### config.mk
export PLATFORM = asap7
export DESIGN_NAME = dmem_rr_arbiter_flat
export DESIGN_NICKNAME = d
export VERILOG_FILES = /design/src/rtl/mc_pkg.sv /design/src/rtl/dmem_rr_arbiter_if.sv /design/src/rtl/rr_pick.sv /design/src/rtl/dmem_rr_arbiter.sv /design/src/flat_wrapper.sv
export SDC_FILE = /design/constraint.sdc
export NUM_CORES = 1
export LEC_CHECK = 0
export ABC_AREA = 1
export BUFFER_PORTS_ARGS = -buffer_cell BUFx4_ASAP7_75t_R
export CAP_MARGIN = 20
export CORE_MARGIN = 1.2
export CORE_UTILIZATION = 40
export CORNER = TC
export CTS_BUF_LIST = BUFx4_ASAP7_75t_R
export CTS_CLUSTER_SIZE = 24
export DETAILED_ROUTE_END_ITERATION = 10
export GPL_ROUTABILITY_DRIVEN = 0
export GPL_TIMING_DRIVEN = 1
export HOLD_SLACK_MARGIN = 2.0
export PLACE_DENSITY = 0.74
export SLEW_MARGIN = 20
export SYNTH_ARGS = -nofsm -noshare
export SYNTH_HDL_FRONTEND = slang
export SYNTH_SLANG_ARGS = --single-unit
### constraint.sdc
# times in ps, capacitances in fF
create_clock -name Clk -period 800 [get_ports Clk]
set_input_delay 0 -clock Clk [delete_from_list [all_inputs] [get_ports Clk]]
set_output_delay 0 -clock Clk [all_outputs]
set_load 1 [all_outputs]
### src/rtl/mc_pkg.sv
// Shared types and constants for the data-memory arbiter slice.
// Imported by the bus interface, the picker and the arbiter top.
package mc_pkg;

    localparam int NUM_CORES_DEFAULT = 8;
    localparam int CID_W = $clog2(NUM_CORES_DEFAULT);

    typedef enum logic [1:0] {
        IDLE  = 2'd0,
        ISSUE = 2'd1,
        WAIT  = 2'd2,
        ACK   = 2'd3
    } state_t;

endpackage

### src/rtl/dmem_rr_arbiter_if.sv
// Core-array and RAM-side signal bundle of the data-memory arbiter.
// master: the arbiter; slave: cores plus data_mem.
interface dmem_rr_arbiter_if
    import mc_pkg::*;
#(
    parameter int WIDTH     = 8,
    parameter int NUM_CORES = NUM_CORES_DEFAULT
);
    localparam int CW = $clog2(NUM_CORES);

    logic [NUM_CORES-1:0]       req;
    logic [NUM_CORES-1:0]       we;
    logic [NUM_CORES*WIDTH-1:0] addr_in;
    logic [NUM_CORES*WIDTH-1:0] wdata_in;
    logic [WIDTH-1:0]           ram_addr;
    logic [WIDTH-1:0]           ram_wdata;
    logic                       ram_wEn;
    logic                       ram_rEn;
    logic [WIDTH-1:0]           ram_rdata;
    logic [NUM_CORES*WIDTH-1:0] rdata_out;
    logic [NUM_CORES-1:0]       ack;
    logic                       busy;
    logic [CW-1:0]              grant_id;

    modport master (
        input  req, we, addr_in, wdata_in, ram_rdata,
        output ram_addr, ram_wdata, ram_wEn, ram_rEn,
        output rdata_out, ack, busy, grant_id
    );

    modport slave (
        output req, we, addr_in, wdata_in, ram_rdata,
        input  ram_addr, ram_wdata, ram_wEn, ram_rEn,
        input  rdata_out, ack, busy, grant_id
    );

endinterface

### src/rtl/rr_pick.sv
// Rotating-priority winner select: lowest requester at or above ptr,
// wrapping past N-1 back to 0.
module rr_pick #(
    parameter int N  = 8,
    parameter int CW = $clog2(N)
) (
    input  logic [N-1:0]  req,
    input  logic [CW-1:0] ptr,
    output logic          found,
    output logic [CW-1:0] idx
);

    logic [N-1:0]  rot;
    logic [CW-1:0] off;

    always_comb begin
        // rot[i] == req[(i + ptr) mod N]
        rot   = N'({req, req} >> ptr);
        found = |req;
        off   = '0;
        for (int i = N - 1; i >= 0; i--) begin
            if (rot[i]) off = CW'(i);
        end
        idx = off + ptr;
    end

endmodule

### src/rtl/dmem_rr_arbiter.sv
// Round-robin time-sharing of the single-port data RAM among the cores.
// One transaction at a time: IDLE -> ISSUE -> (WAIT) -> ACK.
module dmem_rr_arbiter
    import mc_pkg::*;
#(
    parameter int WIDTH     = 8,
    parameter int NUM_CORES = NUM_CORES_DEFAULT
) (
    input logic               Clk,
    input logic               Rst,
    dmem_rr_arbiter_if.master bus
);

    localparam int CW = $clog2(NUM_CORES);

    state_t                     state;
    logic [CW-1:0]              ptr;
    logic [CW-1:0]              gid;
    logic                       l_we;
    logic [WIDTH-1:0]           l_addr;
    logic [WIDTH-1:0]           l_wdata;
    logic [NUM_CORES*WIDTH-1:0] rbank;
    logic                       pick_found;
    logic [CW-1:0]              pick_idx;

    rr_pick #(.N(NUM_CORES)) u_pick (
        .req   (bus.req),
        .ptr   (ptr),
        .found (pick_found),
        .idx   (pick_idx)
    );

    always_ff @(posedge Clk) begin
        if (Rst) begin
            state   <= IDLE;
            ptr     <= '0;
            gid     <= '0;
            l_we    <= 1'b0;
            l_addr  <= '0;
            l_wdata <= '0;
            rbank   <= '0;
        end else begin
            unique case (state)
                IDLE: begin
                    if (pick_found) begin
                        gid     <= pick_idx;
                        l_we    <= bus.we[pick_idx];
                        l_addr  <= bus.addr_in[pick_idx*WIDTH +: WIDTH];
                        l_wdata <= bus.wdata_in[pick_idx*WIDTH +: WIDTH];
                        state   <= ISSUE;
                    end
                end
                ISSUE: state <= l_we ? ACK : WAIT;
                WAIT: begin
                    rbank[gid*WIDTH +: WIDTH] <= bus.ram_rdata;
                    state <= ACK;
                end
                ACK: begin
                    ptr   <= gid + 1'b1;
                    state <= IDLE;
                end
                default: state <= IDLE;
            endcase
        end
    end

    // Address/data come straight from the latch, so they hold between ISSUEs.
    assign bus.ram_addr  = l_addr;
    assign bus.ram_wdata = l_wdata;
    assign bus.ram_wEn   = (state == ISSUE) && l_we;
    assign bus.ram_rEn   = (state == ISSUE) && !l_we;
    assign bus.ack       = (state == ACK) ? (NUM_CORES'(1) << gid) : '0;
    assign bus.busy      = (state != IDLE);
    assign bus.grant_id  = gid;
    assign bus.rdata_out = rbank;

endmodule

### src/flat_wrapper.sv
// flat-port wrapper written by rule: the top's interface ports become plain ports
module dmem_rr_arbiter_flat import mc_pkg::*;
#(
    parameter int WIDTH     = 8,
    parameter int NUM_CORES = NUM_CORES_DEFAULT
)
  (Clk, Rst, bus_req, bus_we, bus_addr_in, bus_wdata_in, bus_ram_rdata, bus_ram_addr, bus_ram_wdata, bus_ram_wEn, bus_ram_rEn, bus_rdata_out, bus_ack, bus_busy, bus_grant_id);
  dmem_rr_arbiter_if #(.WIDTH(WIDTH), .NUM_CORES(NUM_CORES)) bus_i ();
  input logic Clk;
  input logic Rst;
  input wire logic [$bits(bus_i.req)-1:0] bus_req;
  input wire logic [$bits(bus_i.we)-1:0] bus_we;
  input wire logic [$bits(bus_i.addr_in)-1:0] bus_addr_in;
  input wire logic [$bits(bus_i.wdata_in)-1:0] bus_wdata_in;
  input wire logic [$bits(bus_i.ram_rdata)-1:0] bus_ram_rdata;
  output wire logic [$bits(bus_i.ram_addr)-1:0] bus_ram_addr;
  output wire logic [$bits(bus_i.ram_wdata)-1:0] bus_ram_wdata;
  output wire logic [$bits(bus_i.ram_wEn)-1:0] bus_ram_wEn;
  output wire logic [$bits(bus_i.ram_rEn)-1:0] bus_ram_rEn;
  output wire logic [$bits(bus_i.rdata_out)-1:0] bus_rdata_out;
  output wire logic [$bits(bus_i.ack)-1:0] bus_ack;
  output wire logic [$bits(bus_i.busy)-1:0] bus_busy;
  output wire logic [$bits(bus_i.grant_id)-1:0] bus_grant_id;
  assign bus_i.req = bus_req;
  assign bus_i.we = bus_we;
  assign bus_i.addr_in = bus_addr_in;
  assign bus_i.wdata_in = bus_wdata_in;
  assign bus_i.ram_rdata = bus_ram_rdata;
  assign bus_ram_addr = bus_i.ram_addr;
  assign bus_ram_wdata = bus_i.ram_wdata;
  assign bus_ram_wEn = bus_i.ram_wEn;
  assign bus_ram_rEn = bus_i.ram_rEn;
  assign bus_rdata_out = bus_i.rdata_out;
  assign bus_ack = bus_i.ack;
  assign bus_busy = bus_i.busy;
  assign bus_grant_id = bus_i.grant_id;
  dmem_rr_arbiter #(.WIDTH(WIDTH), .NUM_CORES(NUM_CORES)) u_core (.Clk(Clk), .Rst(Rst), .bus(bus_i));
endmodule
### asap7_excerpts/config.mk
# Some lines of asap7/config.mk
# The design's config.mk overrides what is set with ?=.
export DONT_USE_CELLS          = *x1p*_ASAP7* *xp*_ASAP7*
export DONT_USE_CELLS          += SDF* ICG*
export IO_PLACER_H             ?= M4
export IO_PLACER_V             ?= M5
export PLACE_DENSITY ?= 0.60
export MIN_ROUTING_LAYER       ?= M2
export MIN_CLK_ROUTING_LAYER   ?= M4
export MAX_ROUTING_LAYER       ?= M7
### asap7_excerpts/tech.lef
# Some lines of asap7/lef/asap7_tech_1x_201209.lef
LAYER M1
  TYPE ROUTING ;
  DIRECTION VERTICAL ;
  PITCH 0.036 ;
  WIDTH 0.018 ;
END M1
LAYER M2
  TYPE ROUTING ;
  DIRECTION HORIZONTAL ;
  WIDTH 0.018 ;
  PITCH 0.045 0.036 ;
END M2
LAYER M3
  TYPE ROUTING ;
  DIRECTION VERTICAL ;
  PITCH 0.036 ;
  WIDTH 0.018 ;
END M3
LAYER M4
  TYPE ROUTING ;
  DIRECTION HORIZONTAL ;
  PITCH 0.048 ;
  WIDTH 0.024 ;
END M4
LAYER M5
  TYPE ROUTING ;
  DIRECTION VERTICAL ;
  PITCH 0.048 ;
  WIDTH 0.024 ;
END M5
LAYER M6
  TYPE ROUTING ;
  DIRECTION HORIZONTAL ;
  PITCH 0.064 ;
  WIDTH 0.032 ;
END M6
LAYER M7
  TYPE ROUTING ;
  DIRECTION VERTICAL ;
  PITCH 0.064 ;
  WIDTH 0.032 ;
  TYPE ROUTING ;
  DIRECTION VERTICAL ;
END M7
# Some lines of asap7/lef/asap7sc7p5t_28_R_1x_220121a.lef
SITE asap7sc7p5t
  CLASS CORE ;
  SIZE 0.054 BY 0.270 ;
END asap7sc7p5t
### asap7_excerpts/setRC.tcl
# Some lines of asap7/setRC.tcl
# kohm/um and fF/um, for estimates until the routed wires are extracted.
set_layer_rc -layer M2 -resistance 4.62311E-02 -capacitance 1.84542E-01
set_layer_rc -layer M3 -resistance 3.63251E-02 -capacitance 1.53955E-01
set_layer_rc -layer M4 -resistance 2.03083E-02 -capacitance 1.89434E-01
set_layer_rc -layer M5 -resistance 1.93005E-02 -capacitance 1.71593E-01
set_layer_rc -layer M6 -resistance 1.18619E-02 -capacitance 1.76146E-01
set_layer_rc -layer M7 -resistance 1.25311E-02 -capacitance 1.47030E-01
set_wire_rc -signal -resistance 3.23151E-02 -capacitance 1.73323E-01
set_wire_rc -clock -resistance 5.13971E-02 -capacitance 1.44549E-01
### asap7_excerpts/cells.lib
/* Parts of the Liberty data used for synthesis and timing (excerpt, values as in the source). It
   holds, for a selection of cell families, the type with the most instances after synthesis (run
   1). Some cells of the worst setup path after synthesis (run 1) are included. Delay tables are
   given for some arcs of that path, cut to the rows and columns near its slews and loads. Of an
   arc's conditions, only those that set its delay on the path are kept. All files have the units
   and conditions of the first. Everything else is left out. */
/* asap7/lib/NLDM/asap7sc7p5t_AO_RVT_TT_nldm_211120.lib.gz */
library (asap7sc7p5t_AO_RVT_TT_nldm_211120) {
  delay_model : table_lookup;
  capacitive_load_unit (1,ff);
  leakage_power_unit : "1pW";
  time_unit : "1ps";
  voltage_unit : "1V";
  input_threshold_pct_fall : 50;
  input_threshold_pct_rise : 50;
  nom_temperature : 25;
  nom_voltage : 0.7;
  output_threshold_pct_fall : 50;
  output_threshold_pct_rise : 50;
  slew_lower_threshold_pct_fall : 10;
  slew_lower_threshold_pct_rise : 10;
  slew_upper_threshold_pct_fall : 90;
  slew_upper_threshold_pct_rise : 90;
  operating_conditions (PVT_0P7V_25C) {
    process : 1;
    temperature : 25;
    voltage : 0.7;
  }
  lu_table_template (delay_template_7x7_x1) {
    variable_1 : input_net_transition;
    variable_2 : total_output_net_capacitance;
  }
  cell (AOI21x1_ASAP7_75t_R) {
    area : 0.11664;
    leakage_power () {
      value : 126.959;
    }
    pin (Y) {
      direction : output;
      function : "(!A1 * !B) + (!A2 * !B)";
      timing () {
        related_pin : "A1";
        timing_sense : negative_unate;
        timing_type : combinational;
        cell_rise (delay_template_7x7_x1) {
          index_1 ("20, 40");
          index_2 ("0.36, 0.72, 1.44");
          values ( \
            "11.3523, 13.1862, 16.4899", \
            "14.0244, 16.2676, 20.1967" \
          );
        }
      }
    }
    pin (A1) {
      direction : input;
      capacitance : 1.11252;
      rise_capacitance : 1.09883;
      fall_capacitance : 1.11252;
    }
    pin (A2) {
      direction : input;
      capacitance : 0.963289;
      rise_capacitance : 0.963289;
      fall_capacitance : 0.962465;
    }
    pin (B) {
      direction : input;
      capacitance : 1.13437;
      rise_capacitance : 1.13437;
      fall_capacitance : 1.1324;
    }
  }
}
/* asap7/lib/NLDM/asap7sc7p5t_INVBUF_RVT_TT_nldm_220122.lib.gz */
library (asap7sc7p5t_INVBUF_RVT_TT_nldm_211120) {
  lu_table_template (delay_template_7x7_x1) {
    variable_1 : input_net_transition;
    variable_2 : total_output_net_capacitance;
  }
  cell (BUFx3_ASAP7_75t_R) {
    area : 0.08748;
    pin (Y) {
      direction : output;
      function : "A";
      timing () {
        related_pin : "A";
        timing_sense : positive_unate;
        timing_type : combinational;
        cell_rise (delay_template_7x7_x1) {
          index_1 ("20, 40");
          index_2 ("2.88, 5.76, 11.52");
          values ( \
            "22.7706, 26.961, 34.7612", \
            "28.069, 32.3295, 40.228" \
          );
        }
      }
    }
    pin (A) {
      direction : input;
      capacitance : 0.62959;
      rise_capacitance : 0.62959;
      fall_capacitance : 0.629566;
    }
  }
  cell (INVx1_ASAP7_75t_R) {
    area : 0.04374;
    leakage_power () {
      value : 51.1588;
    }
    pin (Y) {
      direction : output;
      function : "!A";
      timing () {
        related_pin : "A";
        timing_sense : negative_unate;
        timing_type : combinational;
        cell_rise (delay_template_7x7_x1) {
          index_1 ("20, 40, 80");
          index_2 ("1.44, 2.88, 5.76, 11.52, 23.04");
          values ( \
            "15.2686, 21.1646, 32.4575, 55.0418, 100.506", \
            "20.6986, 28.2361, 39.9619, 62.513, 107.798", \
            "28.1233, 38.7407, 54.3196, 77.9532, 123.03" \
          );
        }
      }
    }
    pin (A) {
      direction : input;
      capacitance : 0.619928;
      rise_capacitance : 0.619928;
      fall_capacitance : 0.619647;
    }
  }
}
/* asap7/lib/NLDM/asap7sc7p5t_OA_RVT_TT_nldm_211120.lib.gz */
library (asap7sc7p5t_OA_RVT_TT_nldm_211120) {
  lu_table_template (delay_template_7x7_x1) {
    variable_1 : input_net_transition;
    variable_2 : total_output_net_capacitance;
  }
  cell (OAI21x1_ASAP7_75t_R) {
    area : 0.11664;
    leakage_power () {
      value : 140.085;
    }
    pin (Y) {
      direction : output;
      function : "(!A1 * !A2) + (!B)";
      timing () {
        related_pin : "B";
        timing_sense : negative_unate;
        timing_type : combinational;
        when : "(!A1 * A2)";
        cell_fall (delay_template_7x7_x1) {
          index_1 ("20, 40");
          index_2 ("0.72, 1.44");
          values ( \
            "12.418, 15.0063", \
            "15.9785, 19.4435" \
          );
        }
      }
    }
    pin (A1) {
      direction : input;
      capacitance : 1.1124;
      rise_capacitance : 1.1124;
      fall_capacitance : 1.09705;
    }
    pin (A2) {
      direction : input;
      capacitance : 0.952497;
      rise_capacitance : 0.952497;
      fall_capacitance : 0.952422;
    }
    pin (B) {
      direction : input;
      capacitance : 1.25069;
      rise_capacitance : 1.24855;
      fall_capacitance : 1.25069;
    }
  }
}
/* asap7/lib/NLDM/asap7sc7p5t_SEQ_RVT_TT_nldm_220123.lib */
library (asap7sc7p5t_SEQ_RVT_TT_nldm_220123) {
  lu_table_template (delay_template_7x7) {
    variable_1 : input_net_transition;
    variable_2 : total_output_net_capacitance;
  }
  cell (DFFHQNx1_ASAP7_75t_R) {
    area : 0.2916;
    pin (QN) {
      direction : output;
      function : "IQN";
      timing () {
        related_pin : "CLK";
        timing_sense : non_unate;
        timing_type : rising_edge;
        cell_fall (delay_template_7x7) {
          index_1 ("5, 10");
          index_2 ("2.88, 5.76, 11.52");
          values ( \
            "58.9449, 71.3712, 92.0028", \
            "60.6831, 73.1098, 93.7363" \
          );
        }
      }
    }
    pin (CLK) {
      direction : input;
      capacitance : 0.474736;
      rise_capacitance : 0.474467;
      fall_capacitance : 0.474736;
    }
    pin (D) {
      direction : input;
      capacitance : 0.558822;
      rise_capacitance : 0.558822;
      fall_capacitance : 0.555706;
    }
    ff (IQN,IQNN) {
      clocked_on : "CLK";
      next_state : "!D";
    }
  }
}
/* asap7/lib/NLDM/asap7sc7p5t_SIMPLE_RVT_TT_nldm_211120.lib.gz */
library (asap7sc7p5t_SIMPLE_RVT_TT_nldm_211120) {
  lu_table_template (delay_template_7x7_x1) {
    variable_1 : input_net_transition;
    variable_2 : total_output_net_capacitance;
  }
  cell (NAND2x1_ASAP7_75t_R) {
    area : 0.08748;
    leakage_power () {
      value : 91.2355;
    }
    pin (Y) {
      direction : output;
      function : "(!A) + (!B)";
      timing () {
        related_pin : "A";
        timing_sense : negative_unate;
        timing_type : combinational;
        cell_rise (delay_template_7x7_x1) {
          index_1 ("5, 10, 20");
          index_2 ("1.44, 2.88");
          values ( \
            "13.3413, 19.1228", \
            "15.154, 20.9162", \
            "18.7545, 24.5881" \
          );
        }
      }
    }
    pin (A) {
      direction : input;
      capacitance : 0.990183;
      rise_capacitance : 0.990183;
      fall_capacitance : 0.953971;
    }
    pin (B) {
      direction : input;
      capacitance : 0.990331;
      rise_capacitance : 0.988843;
      fall_capacitance : 0.990331;
    }
  }
  cell (OR3x1_ASAP7_75t_R) {
    area : 0.08748;
    pin (Y) {
      direction : output;
      function : "(A) + (B) + (C)";
      timing () {
        related_pin : "A";
        timing_sense : positive_unate;
        timing_type : combinational;
        cell_fall (delay_template_7x7_x1) {
          index_1 ("20, 40, 80");
          index_2 ("0.72, 1.44, 2.88");
          values ( \
            "29.6559, 33.2429, 39.1567", \
            "35.1281, 38.7962, 44.7739", \
            "43.2963, 47.0516, 53.1983" \
          );
        }
      }
    }
    pin (A) {
      direction : input;
      capacitance : 0.591509;
      rise_capacitance : 0.591509;
      fall_capacitance : 0.589412;
    }
    pin (B) {
      direction : input;
      capacitance : 0.553062;
      rise_capacitance : 0.541743;
      fall_capacitance : 0.553062;
    }
    pin (C) {
      direction : input;
      capacitance : 0.553348;
      rise_capacitance : 0.540973;
      fall_capacitance : 0.553348;
    }
  }
}
# --- The excerpt's cells in the synthesized netlist (run 1) ---
synth_cells_by_type:
  columns: ["lib_cell", "n", "area_um2"]
  rows:
  - ["INVx1", 184, 8.048]
  - ["OAI21x1", 116, 13.530]
  - ["AOI21x1", 114, 13.297]
  - ["NAND2x1", 112, 9.798]
  - ["DFFHQNx1", 89, 25.952]
  - ["BUFx3", 7, 0.612]
  - ["OR3x1", 6, 0.525]
  - ["other types (20)", 239, 24.101]
  - ["all cells", 867, 95.864]

# --- Slew, load and delay along the worst setup path after synthesis (run 1) ---
# OpenSTA, ideal clock, no wires.
synth_path_start:
  kind: "register to register"
  launch_clk_at_ps: 0.0
synth_arcs:
  columns: ["lib_cell", "arc", "edges", "in_slew_ps", "fanout", "load_fF", "cell_delay_ps", "out_arrival_ps"]
  rows:
  - ["DFFHQNx1", "CLK->QN", "rise->fall", 0.0, 5, 3.82, 61.3, 61.3]
  - ["INVx1", "A->Y", "fall->rise", 40.9, 4, 2.87, 28.4, 89.7]
  - ["BUFx3", "A->Y", "rise->rise", 34.1, 10, 10.69, 37.5, 127.2]
  - ["AOI21x1", "B->Y", "rise->fall", 35.5, 2, 1.69, 17.6, 144.7]
  - ["OR3x1", "A->Y", "fall->fall", 20.0, 1, 0.95, 30.8, 175.6]
  - ["NAND2x1", "A->Y", "fall->rise", 14.0, 3, 2.35, 20.2, 195.8]
  - ["INVx1", "A->Y", "rise->fall", 28.0, 1, 1.13, 13.5, 209.3]
  - ["AOI21x1", "B->Y", "fall->rise", 14.5, 1, 0.95, 14.1, 223.5]
  - ["OAI21x1", "A2->Y", "rise->fall", 16.9, 2, 2.26, 15.2, 238.7]
  - ["NAND3x1", "A->Y", "fall->rise", 21.1, 3, 2.49, 22.7, 261.4]
  - ["BUFx2", "A->Y", "rise->rise", 35.4, 10, 10.49, 45.3, 306.7]
  - ["FAx1", "A->SN", "rise->fall", 49.5, 1, 0.53, 45.5, 352.2]
  - ["BUFx2", "A->Y", "fall->fall", 28.3, 9, 10.48, 42.8, 395.0]
  - ["INVx1", "A->Y", "fall->rise", 39.2, 7, 6.61, 43.0, 438.0]
  - ["BUFx4", "A->Y", "rise->rise", 63.1, 10, 12.49, 52.9, 490.9]
  - ["OAI21x1", "B->Y", "rise->fall", 35.1, 1, 1.13, 17.0, 507.9]
  - ["AOI21x1", "B->Y", "fall->rise", 18.7, 1, 1.11, 16.1, 524.0]
  - ["OAI21x1", "A1->Y", "rise->fall", 21.4, 1, 1.11, 12.0, 536.1]
  - ["AOI21x1", "A1->Y", "fall->rise", 26.9, 1, 0.56, 13.4, 549.4]
synth_path_end:
  arrival_ps: 549.4
  t_required_ps: 778.5
  setup_slack_ps: 229.1

==> impl_metrics.toml, run 1 <==
[cts]
clk_pin_slew_ps = 32
clk_latency_ps = 69
cts_resized = 0
cts_num_sinks = 89
cts-buffers-inserted = 9
clock_path_buffers = 2
htree_num_levels = 3
cts_tree = "done"
cts_root_buffer = "BUFx4"

[timing]
setup_violations = 0
tightestPinTransition_ps = 236.5
setup_slack_ps = 34.55
skew_ps = 6.369
period_share = 0.9568
post-route-min-period_ps = 765.4
hold_viol = 0
rsz0062_at_grt = "false"
tns_ps = 0
maxSlewHeadroom = 0.2608
slew_viol_final = 0
fmaxAchievable_mhz = 1306

[setup_path]
crit_required_ps = 855
critical_path_depth = 18
crit_path_start_kind = "flip-flop"
timing.critical_path.from = "u_core.ptr[1]"
cp_num_buf_inv = 7
max_stage_delay_ps = 110
critPathSlowestCell = "INVx2"
r2r_cells = 18
cp_common_cell = "AOI21x1"
critPathKind = "flip-flop to flip-flop"
end_kind = "flip-flop"
crit_family = "buffers and inverters"
crit_chain = "BUFx3 > INVx1 > AOI21x1 > OR3x1 > NAND2x1 > INVx1 > AOI21x1 > OAI21x1 > NAND3x1 > FAx1 > INVx2 > OAI21x1 > AOI21x1 > BUFx2 > OAI21x1 > BUFx2 > AOI21x1 > BUFx2"
cp_max_fo = 34
cp_data_arrival_time_ps = 821
r2r-start = "u_core.ptr[1]"

[layout]
syn_to_final_growth_pct = 37.11
drive_gt1_frac = 0.4089
final_nets = 1346
num_antenna_cells = 0
final_area_sq_um = 131.4
final.fill_count = 1203

[synth]
netlist-cell-type-count = 27
syn-num-nets = 1022
yosysSeqAreaShare = 0.2707
synth_top_area_share = 0.2707
syn-cell-area_sq_um = 95.86
synth.area.top_cells = "DFFHQNx1 (27%), OAI21x1 (14%), AOI21x1 (14%), NAND2x1 (10%), INVx1 (8.4%)"
avgSynthCellArea_sq_um = 0.1106
ys_ff_latch = 89
syn_inst = 867
synth-async-reset-ratio = 0
synth_commonest_cells = "INVx1 (184), OAI21x1 (116), AOI21x1 (114)"
synth_flop_cell = "DFFHQNx1"
yosysTopAreaCell = "DFFHQNx1"
yosys_warnings = 1
yosysMostFrequentCell = "INVx1"

[floorplanning]
core_area_sq_um = 232.7
die_area_sq_um = 319.7
start_util = 0.4120
chipWidth_microns = 17.88
rows = 56
ios = 248
die_height_microns = 17.88

[detailed_routing]
firstDrtPassIters = 4
avgViaCountPerCell = 6.440
ant_nets = 0
wl_per_cell_microns = 2.024
drt_iter0_drc = 146
num_vias = 8423
wl_mm = 2.648
post-route-drc-count = 0

[run_status]
status = "complete, no violations"

[worst_hold_path]
hold_path.class = "primary input to flip-flop"
worstHoldStart = "bus_addr_in[58]"
min_path_cells = 7

[placed_design]
io_buffer_count = 247
dpl_cell_area_sq_um = 120.0
dp_hpwl_mm = 2.031
dp_slack_ps = 109.7

[global_route]
grt-ovfl-total = 0
track_usage = 0.1011
grt_start_max_net_pins = 73
grt_pass1_vias = 8015
grt_pass1_wl_mm = 4.197

[flow_run]
cap_violations = 0

[pwr]
power.density_nw_per_um2 = 3725
leakage_nw = 126.2
vdd_drop_max_uv = 1506
[state kept, by name, summed over array words and instances, names as in the netlist]
name and cells:
u_core.bus.ram_wdata 8, u_core.bus.ram_addr 8, u_core.l_we 1, u_core.state 2, u_core.ptr 3, u_core.bus.rdata_out 64
u_core.bus.grant_id 3
[metrics by stage]
stage                     instances    util  hold WS, ps  total power [W]
after detailed placement       1172  0.5157        44.40        0.0003772
after floorplan                 867       -        26.09        0.0003266
after global placement         1172  0.5157        43.47        0.0003759
final                          1308  0.5649        9.714        0.0004896
after global routing           1308  0.5649        7.615        0.0005078
after CTS                      1306  0.5621        7.362        0.0004849
[where the power goes]
part	leakage [nW]	switching (W)	internal, W
Sequential	19.7	0.00000661	0.000147
Combinational	104	0.000138	0.000114
Clock	2.19	0.0000564	0.0000272
Total	126	0.000201	0.000288
[what timing repair did]
action                     in CTS  in global routing
setup buffers                   0                  0
hold endpoints to repair       17                  0
hold buffers                  118                  0
setup endpoints to repair       0                  0
[layout by cell type (no fill, tap or decap), types with 6 or more instances in the layout]
master,count
BUFx4,256
INVx1,183
BUFx2,118
OAI21x1,116
AOI21x1,114
NAND2x1,112
DFFHQNx1,89
OA211x2,66
NOR2x1,50
AND3x1,20
AND2x2,14
OA21x2,12
NOR3x1,10
OR3x1,6
BUFx3,6
[worst paths after layout]
kind | endpoint | slack [ps]
setup / recovery | u_core.bus.ram_wdata[2] | 35
hold / removal | u_core.bus.ram_addr[2] | 10
setup reg to reg | u_core.bus.ram_wdata[2] | 35
hold reg to reg | u_core.bus.rdata_out[26] | 75
[routing by layer]
metal / up-vias / track usage / routed length [microns]
M1: 3422 / - / -
M3: 563 / 0.1823 / 1154
M4: 98 / 0.06383 / 425
M6: 0 / 0 / 0
M7: - / 0 / 0
M5: 0 / 0.02474 / 95
M2: 4340 / 0.2270 / 973
[kinds of logic after synthesis]
| family | count (synthesis) | synth area share |
|---|---|---|
| compound gates | 310 | 0.3748 |
| fa+ha+maj | 1 | 0.002129 |
| buf+inv | 247 | 0.1378 |
| flops | 89 | 0.2707 |
| xor+xnor | 2 | 0.003346 |
| simple gates | 218 | 0.2113 |
[cell type report]
class	instances	area, sq um	area share
sequential	89	25.95	0.1974
multi-input combinational	531	56.70	0.4314
timing repair buffer	374	35.12	0.2672
clock buffer	9	0.9185	0.006988
clock inverter	7	1.268	0.009651
inverter	186	8.209	0.06245
tap	112	3.266	0.02485
[worst reg2reg max path, stage delays in order, from the launching register on]
cell      delay, ps
DFFHQNx1         55
BUFx3            38
INVx1            81
AOI21x1          37
OR3x1            37
NAND2x1          22
INVx1            15
AOI21x1          15
OAI21x1          17
NAND3x1          68
FAx1             91
INVx2           110
OAI21x1          56
AOI21x1          19
BUFx2            25
OAI21x1           9
BUFx2            25
AOI21x1          10
BUFx2            23
No activity file was read; power rests on OpenSTA's default activity.
==> inputs of run 2 (changes only) <==
Settings changed: PLACE_DENSITY 0.74 to unset, PLACE_DENSITY_LB_ADDON set to 0.1.
==> run 2 against run 1 <==
  * Die area is the same
  * First-iteration DRC count rose by 18%
  * Combinational power about the same
  * Routed wire length fell by 2.8%
  * Core utilization about the same
  * Final cell count increased by 0.15%
  * Sequential power about the same
  * Clock skew is 2.2 ps lower
  * Via count fell by 1.1%
  * Worst setup slack better by 34 ps
  * Clock-buffer cell count unchanged
  * Global-route usage down 0.31 points
  * Critical path type unchanged
  * Largest power group unchanged
  * Highest routed layer unchanged
==> impl_metrics.toml, run 2 (synthesized netlist as in run 1, its figures left out) <==
[timing]
tightestPinTransition_ps = 181.3
skew_ps = 4.165
setup_slack_ps = 68.73
hold_viol = 0
maxSlewHeadroom = 0.4334
tns_ps = 0
post-route-min-period_ps = 731.3
rsz0062_at_grt = "false"
setup_violations = 0
period_share = 0.9141
slew_viol_final = 0
fmaxAchievable_mhz = 1367

[setup_path]
rr_endpoint = "u_core.bus.ram_addr[7]"
r2r-start = "u_core.ptr[1]"
cp_common_cell = "AOI21x1"
r2r_cells = 18
crit_path_start_kind = "flip-flop"
crit_family = "buffers and inverters"
max_stage_delay_ps = 92
cp_num_buf_inv = 7
end_kind = "flip-flop"
critPathSlowestCell = "FAx1"
critPathKind = "flip-flop to flip-flop"
crit_required_ps = 856
reg2reg_slack_ps = 69
cp_data_arrival_time_ps = 787
crit_chain = "BUFx3 > INVx1 > AOI21x1 > OR3x1 > NAND2x1 > INVx1 > AOI21x1 > OAI21x1 > NAND3x1 > FAx1 > INVx2 > OAI21x1 > AOI21x1 > BUFx2 > OAI21x1 > BUFx2 > AOI21x1 > BUFx2"
cp_max_fo = 26

[global_route]
track_usage = 0.09797
grt-ovfl-total = 0
grt_pass1_vias = 7980
grt_start_max_net_pins = 61
grt_pass1_wl_mm = 4.081

[detailed_routing]
avgViaCountPerCell = 6.357
dr_wl_m4_microns = 246
wl_per_cell_microns = 1.966
drt_iter0_drc = 173
firstDrtPassIters = 4
top_layer = "M5"
wl_mm = 2.575
m3WireLength_mm = 1.154
num_vias = 8328
ant_nets = 0
drt-m2-wl_mm = 1.006
post-route-drc-count = 0

[layout]
drive_gt1_frac = 0.4098
final.fill_count = 1323
mostFrequentLayoutCells = "BUFx4 (256), INVx1 (183), BUFx2 (119)"
syn_to_final_growth_pct = 37.20
final_nets = 1348
layout_commonest_cell = "BUFx4"
seq_area_sq_um = 25.95
largest_reg_flops = 64
num_antenna_cells = 0
multi_input_area_sq_um = 56.70

[floorplanning]
ios = 248
die_area_sq_um = 319.7
start_util = 0.4120
rows = 56
chipWidth_microns = 17.88
die_height_microns = 17.88
core_area_sq_um = 232.7

[cts]
clk_pin_slew_ps = 31
cts_root_buffer = "BUFx4"
htree_num_levels = 3
ctsHoldBuffers = 119
cts-buffers-inserted = 9
clk_latency_ps = 67
cts_tree = "done"
cts_num_sinks = 89
cts_resized = 0
cts_setup_buffers = 0
clock_path_buffers = 2

[pwr]
vdd_drop_max_uv = 1222
pwr-share-seq = 0.317
power_frac_clock = 0.167
p_switching_w = 0.0001992
leakage_nw = 126.4
p_int_w = 0.0002865
combPwrFrac = 0.516
switching_share = 0.4101
power.density_nw_per_um2 = 3693

[worst_hold_path]
min_path_cells = 7
hold_path_end = "u_core.bus.ram_addr[5]"
worstHoldStart = "bus_addr_in[5]"
hold_path.class = "primary input to flip-flop"

[flow_run]
cap_violations = 0

[placed_design]
dp_hpwl_mm = 2.004
dp_slack_ps = 121.7
io_buffer_count = 247

[run_status]
status = "complete, no violations"
==> run 2: layout make-up <==
type,instances,share of cell area
clock buffer,9,0.006984
clock inverter,7,0.009090
inverter,186,0.06241
multi-input combinational,531,0.4311
sequential,89,0.1973
tap,112,0.02483
timing repair buffer,376,0.2683
==> run 2: power by group through the flow <==
stage / clock, W / sequential, W / combinational, W
6_report: 0.0000813 / 0.000154 / 0.000251
3_3_place_gp: 0 / 0.000160 / 0.000218
3_5_place_dp: 0 / 0.000160 / 0.000218
2_1_floorplan: 0 / 0.000159 / 0.000168
4_1_cts: 0.0000820 / 0.000154 / 0.000247
5_1_grt: 0.0000858 / 0.000155 / 0.000264
==> run 2: routing by layer <==
metal,up-vias,global-route usage
M5,0,0.04233
M3,431,0.1821
M6,0,0
M4,130,0.04308
M1,3426,-
M7,-,0
M2,4341,0.2144
==> run 2: stage by stage <==
step                total power (W)  instances  cell area, sq um  hold WS (ps)  utilization
floorplan                 0.0003266        867             95.86         26.09            -
global placement          0.0003780       1173             120.1         42.15       0.5161
detailed placement        0.0003782       1173             120.1         42.20       0.5161
CTS                       0.0004830       1308             130.9         9.250       0.5625
global route              0.0005042       1310             131.5         11.14       0.5652
finish                    0.0004858       1310             131.5         11.14       0.5652
==> run 2: tightest hold or removal path, cell delays in order <==
cell and delay [ps]:
BUFx4 22, INVx1 9, AOI21x1 11, OAI21x1 11, BUFx2 18, AOI21x1 8, BUFx2 18
==> run 2: worst max-delay path by stage <==
stage | start | end | slack (ps) | depth (start not counted)
floorplan | u_core.ptr[1] | u_core.bus.ram_addr[0] | 229 | 18
global placement | u_core.ptr[1] | u_core.bus.ram_wdata[0] | 125 | 17
detailed placement | u_core.ptr[1] | u_core.bus.ram_wdata[3] | 122 | 17
CTS | u_core.ptr[1] | u_core.bus.ram_addr[1] | 74 | 18
global route | u_core.ptr[1] | u_core.bus.ram_addr[7] | 28 | 18
finish | u_core.ptr[1] | u_core.bus.ram_addr[7] | 69 | 18
==> inputs of run 3 (changes only) <==
Settings changed: CORE_UTILIZATION 40 to 50.
==> run 3 against run 2 <==
  * Die area is 17% lower
  * Fmax is 1.3% higher
  * Hold slack got worse by 2.1 ps
  * Largest cell class unchanged
==> impl_metrics.toml, run 3 (synthesized netlist as in run 1, its figures left out) <==
[run_status]
status = "complete, no violations"

[layout]
final_util = 0.7100
syn_to_final_growth_pct = 37.69
seq_area_sq_um = 25.95
largest_reg_flops = 64
multi_input_area_sq_um = 56.70
mostFrequentLayoutCells = "BUFx4 (256), INVx1 (183), BUFx2 (121)"
num_antenna_cells = 0
final.fill_count = 1008
final_nets = 1351
layout_commonest_cell = "BUFx4"
drive_gt1_frac = 0.4113

[setup_path]
critPathKind = "flip-flop to flip-flop"
critPathSlowestCell = "INVx2"
cp_num_buf_inv = 8
r2r_cells = 19
r2r-start = "u_core.ptr[1]"
rr_endpoint = "u_core.bus.ram_addr[4]"
critical_path_depth = 19
crit_end = "u_core.bus.ram_addr[4]"
cp_max_fo = 33
reg2reg_slack_ps = 78
crit_chain = "BUFx3 > INVx1 > AOI21x1 > OR3x1 > NAND2x1 > INVx1 > AOI21x1 > OAI21x1 > NAND3x1 > BUFx3 > FAx1 > INVx2 > OAI21x1 > AOI21x1 > BUFx2 > OAI21x1 > BUFx2 > AOI21x1 > BUFx2"
timing.critical_path.from = "u_core.ptr[1]"
crit_path_start_kind = "flip-flop"
crit_family = "buffers and inverters"
end_kind = "flip-flop"
cp_data_arrival_time_ps = 778
cp_common_cell = "AOI21x1"
crit_required_ps = 856
max_stage_delay_ps = 102

[cts]
clk_pin_slew_ps = 33
cts_num_sinks = 89
cts_setup_buffers = 0
clk_latency_ps = 67
cts_root_buffer = "BUFx4"
ctsHoldBuffers = 121
htree_num_levels = 3
clock_path_buffers = 2
cts_tree = "done"
cts_resized = 0
cts-buffers-inserted = 9

[timing]
rsz0062_at_grt = "false"
hold_viol = 0
maxSlewHeadroom = 0.2566
setup_violations = 0
skew_ps = 4.236
fmaxAchievable_mhz = 1385
tns_ps = 0
post-route-min-period_ps = 721.8
period_share = 0.9023
slew_viol_final = 0
tightestPinTransition_ps = 237.9

[pwr]
power_frac_clock = 0.171
p_total_w = 0.0004895
power.density_nw_per_um2 = 3708
pwr-share-seq = 0.314
leakage_nw = 126.6
p_int_w = 0.0002888
combPwrFrac = 0.515
vdd_drop_max_uv = 1367
switching_share = 0.4097
p_switching_w = 0.0002005

[placed_design]
dp_hpwl_mm = 1.857
io_buffer_count = 247

[detailed_routing]
wl_per_cell_microns = 1.905
ant_nets = 0
num_vias = 8435
firstDrtPassIters = 3
avgViaCountPerCell = 6.483
post-route-drc-count = 0
drt_iter0_drc = 131
drt-m2-wl_microns = 891
m3WireLength_mm = 1.143
wl_mm = 2.479
dr_wl_m4_microns = 308

[floorplanning]
core_area_sq_um = 185.9
chipWidth_microns = 16.25
rows = 50
die_height_microns = 16.25
ios = 248
die_area_sq_um = 263.9
start_util = 0.5157

[global_route]
track_usage = 0.1157
grt-ovfl-total = 0
grt_start_max_net_pins = 73
grt_pass1_vias = 8097
grt_pass1_wl_mm = 3.945

[flow_run]
cap_violations = 0

[worst_hold_path]
worstHoldStart = "bus_wdata_in[27]"
hold_path.class = "primary input to flip-flop"
run 3: worst min-delay path, cell delays in order:
cell	delay, ps
BUFx4	22
INVx1	9
AOI21x1	10
OAI21x1	10
BUFx2	18
AOI21x1	8
BUFx2	18
run 3: power groups by stage:
stage / Clock, W / Combinational [W] / Sequential, W
2_1_floorplan: 0 / 0.000168 / 0.000159
3_3_place_gp: 0 / 0.000216 / 0.000160
3_5_place_dp: 0 / 0.000217 / 0.000160
4_1_cts: 0.0000838 / 0.000247 / 0.000154
5_1_grt: 0.0000880 / 0.000264 / 0.000154
6_report: 0.0000835 / 0.000252 / 0.000154
run 3: how the worst min path moves through the flow:
stage | to | slack, ps | cells past startpoint
2_1_floorplan | u_core.bus.ram_addr[1] | 26 | 4
3_3_place_gp | u_core.bus.ram_addr[0] | 42 | 2
3_5_place_dp | u_core.bus.ram_addr[0] | 42 | 2
4_1_cts | u_core.bus.ram_wdata[6] | 7 | 7
5_1_grt | u_core.bus.ram_addr[6] | 8 | 7
6_report | u_core.bus.ram_wdata[3] | 9 | 7
run 3: layer usage:
metal,vias up,global-route usage,part of all wire
M7,-,0,0
M6,0,0,0
M5,0,0.03901,0.055
M4,132,0.06149,0.12
M3,497,0.2223,0.46
M2,4374,0.2435,0.36
M1,3432,-,-
run 3: area by class of cell:
cell class              instances  share of cell area
clock buffers                   9            0.006959
clock inverters                 7             0.01392
inverters                     186             0.06219
multi-input cells             531              0.4296
flip-flops and latches         89              0.1966
well taps                     100             0.02209
repair buffers                379              0.2686
run 3: through the flow:
step | instances | setup WS (ps) | hold slack [ps] | cell area, sq um
finish | 1301 | 78.18 | 9.044 | 132.0
global route | 1301 | 45.68 | 7.801 | 132.0
CTS | 1299 | 92.06 | 7.415 | 131.4
detailed placement | 1162 | 145.0 | 42.19 | 119.8
global placement | 1162 | 149.7 | 42.33 | 119.8
floorplan | 867 | 229.1 | 26.09 | 95.86
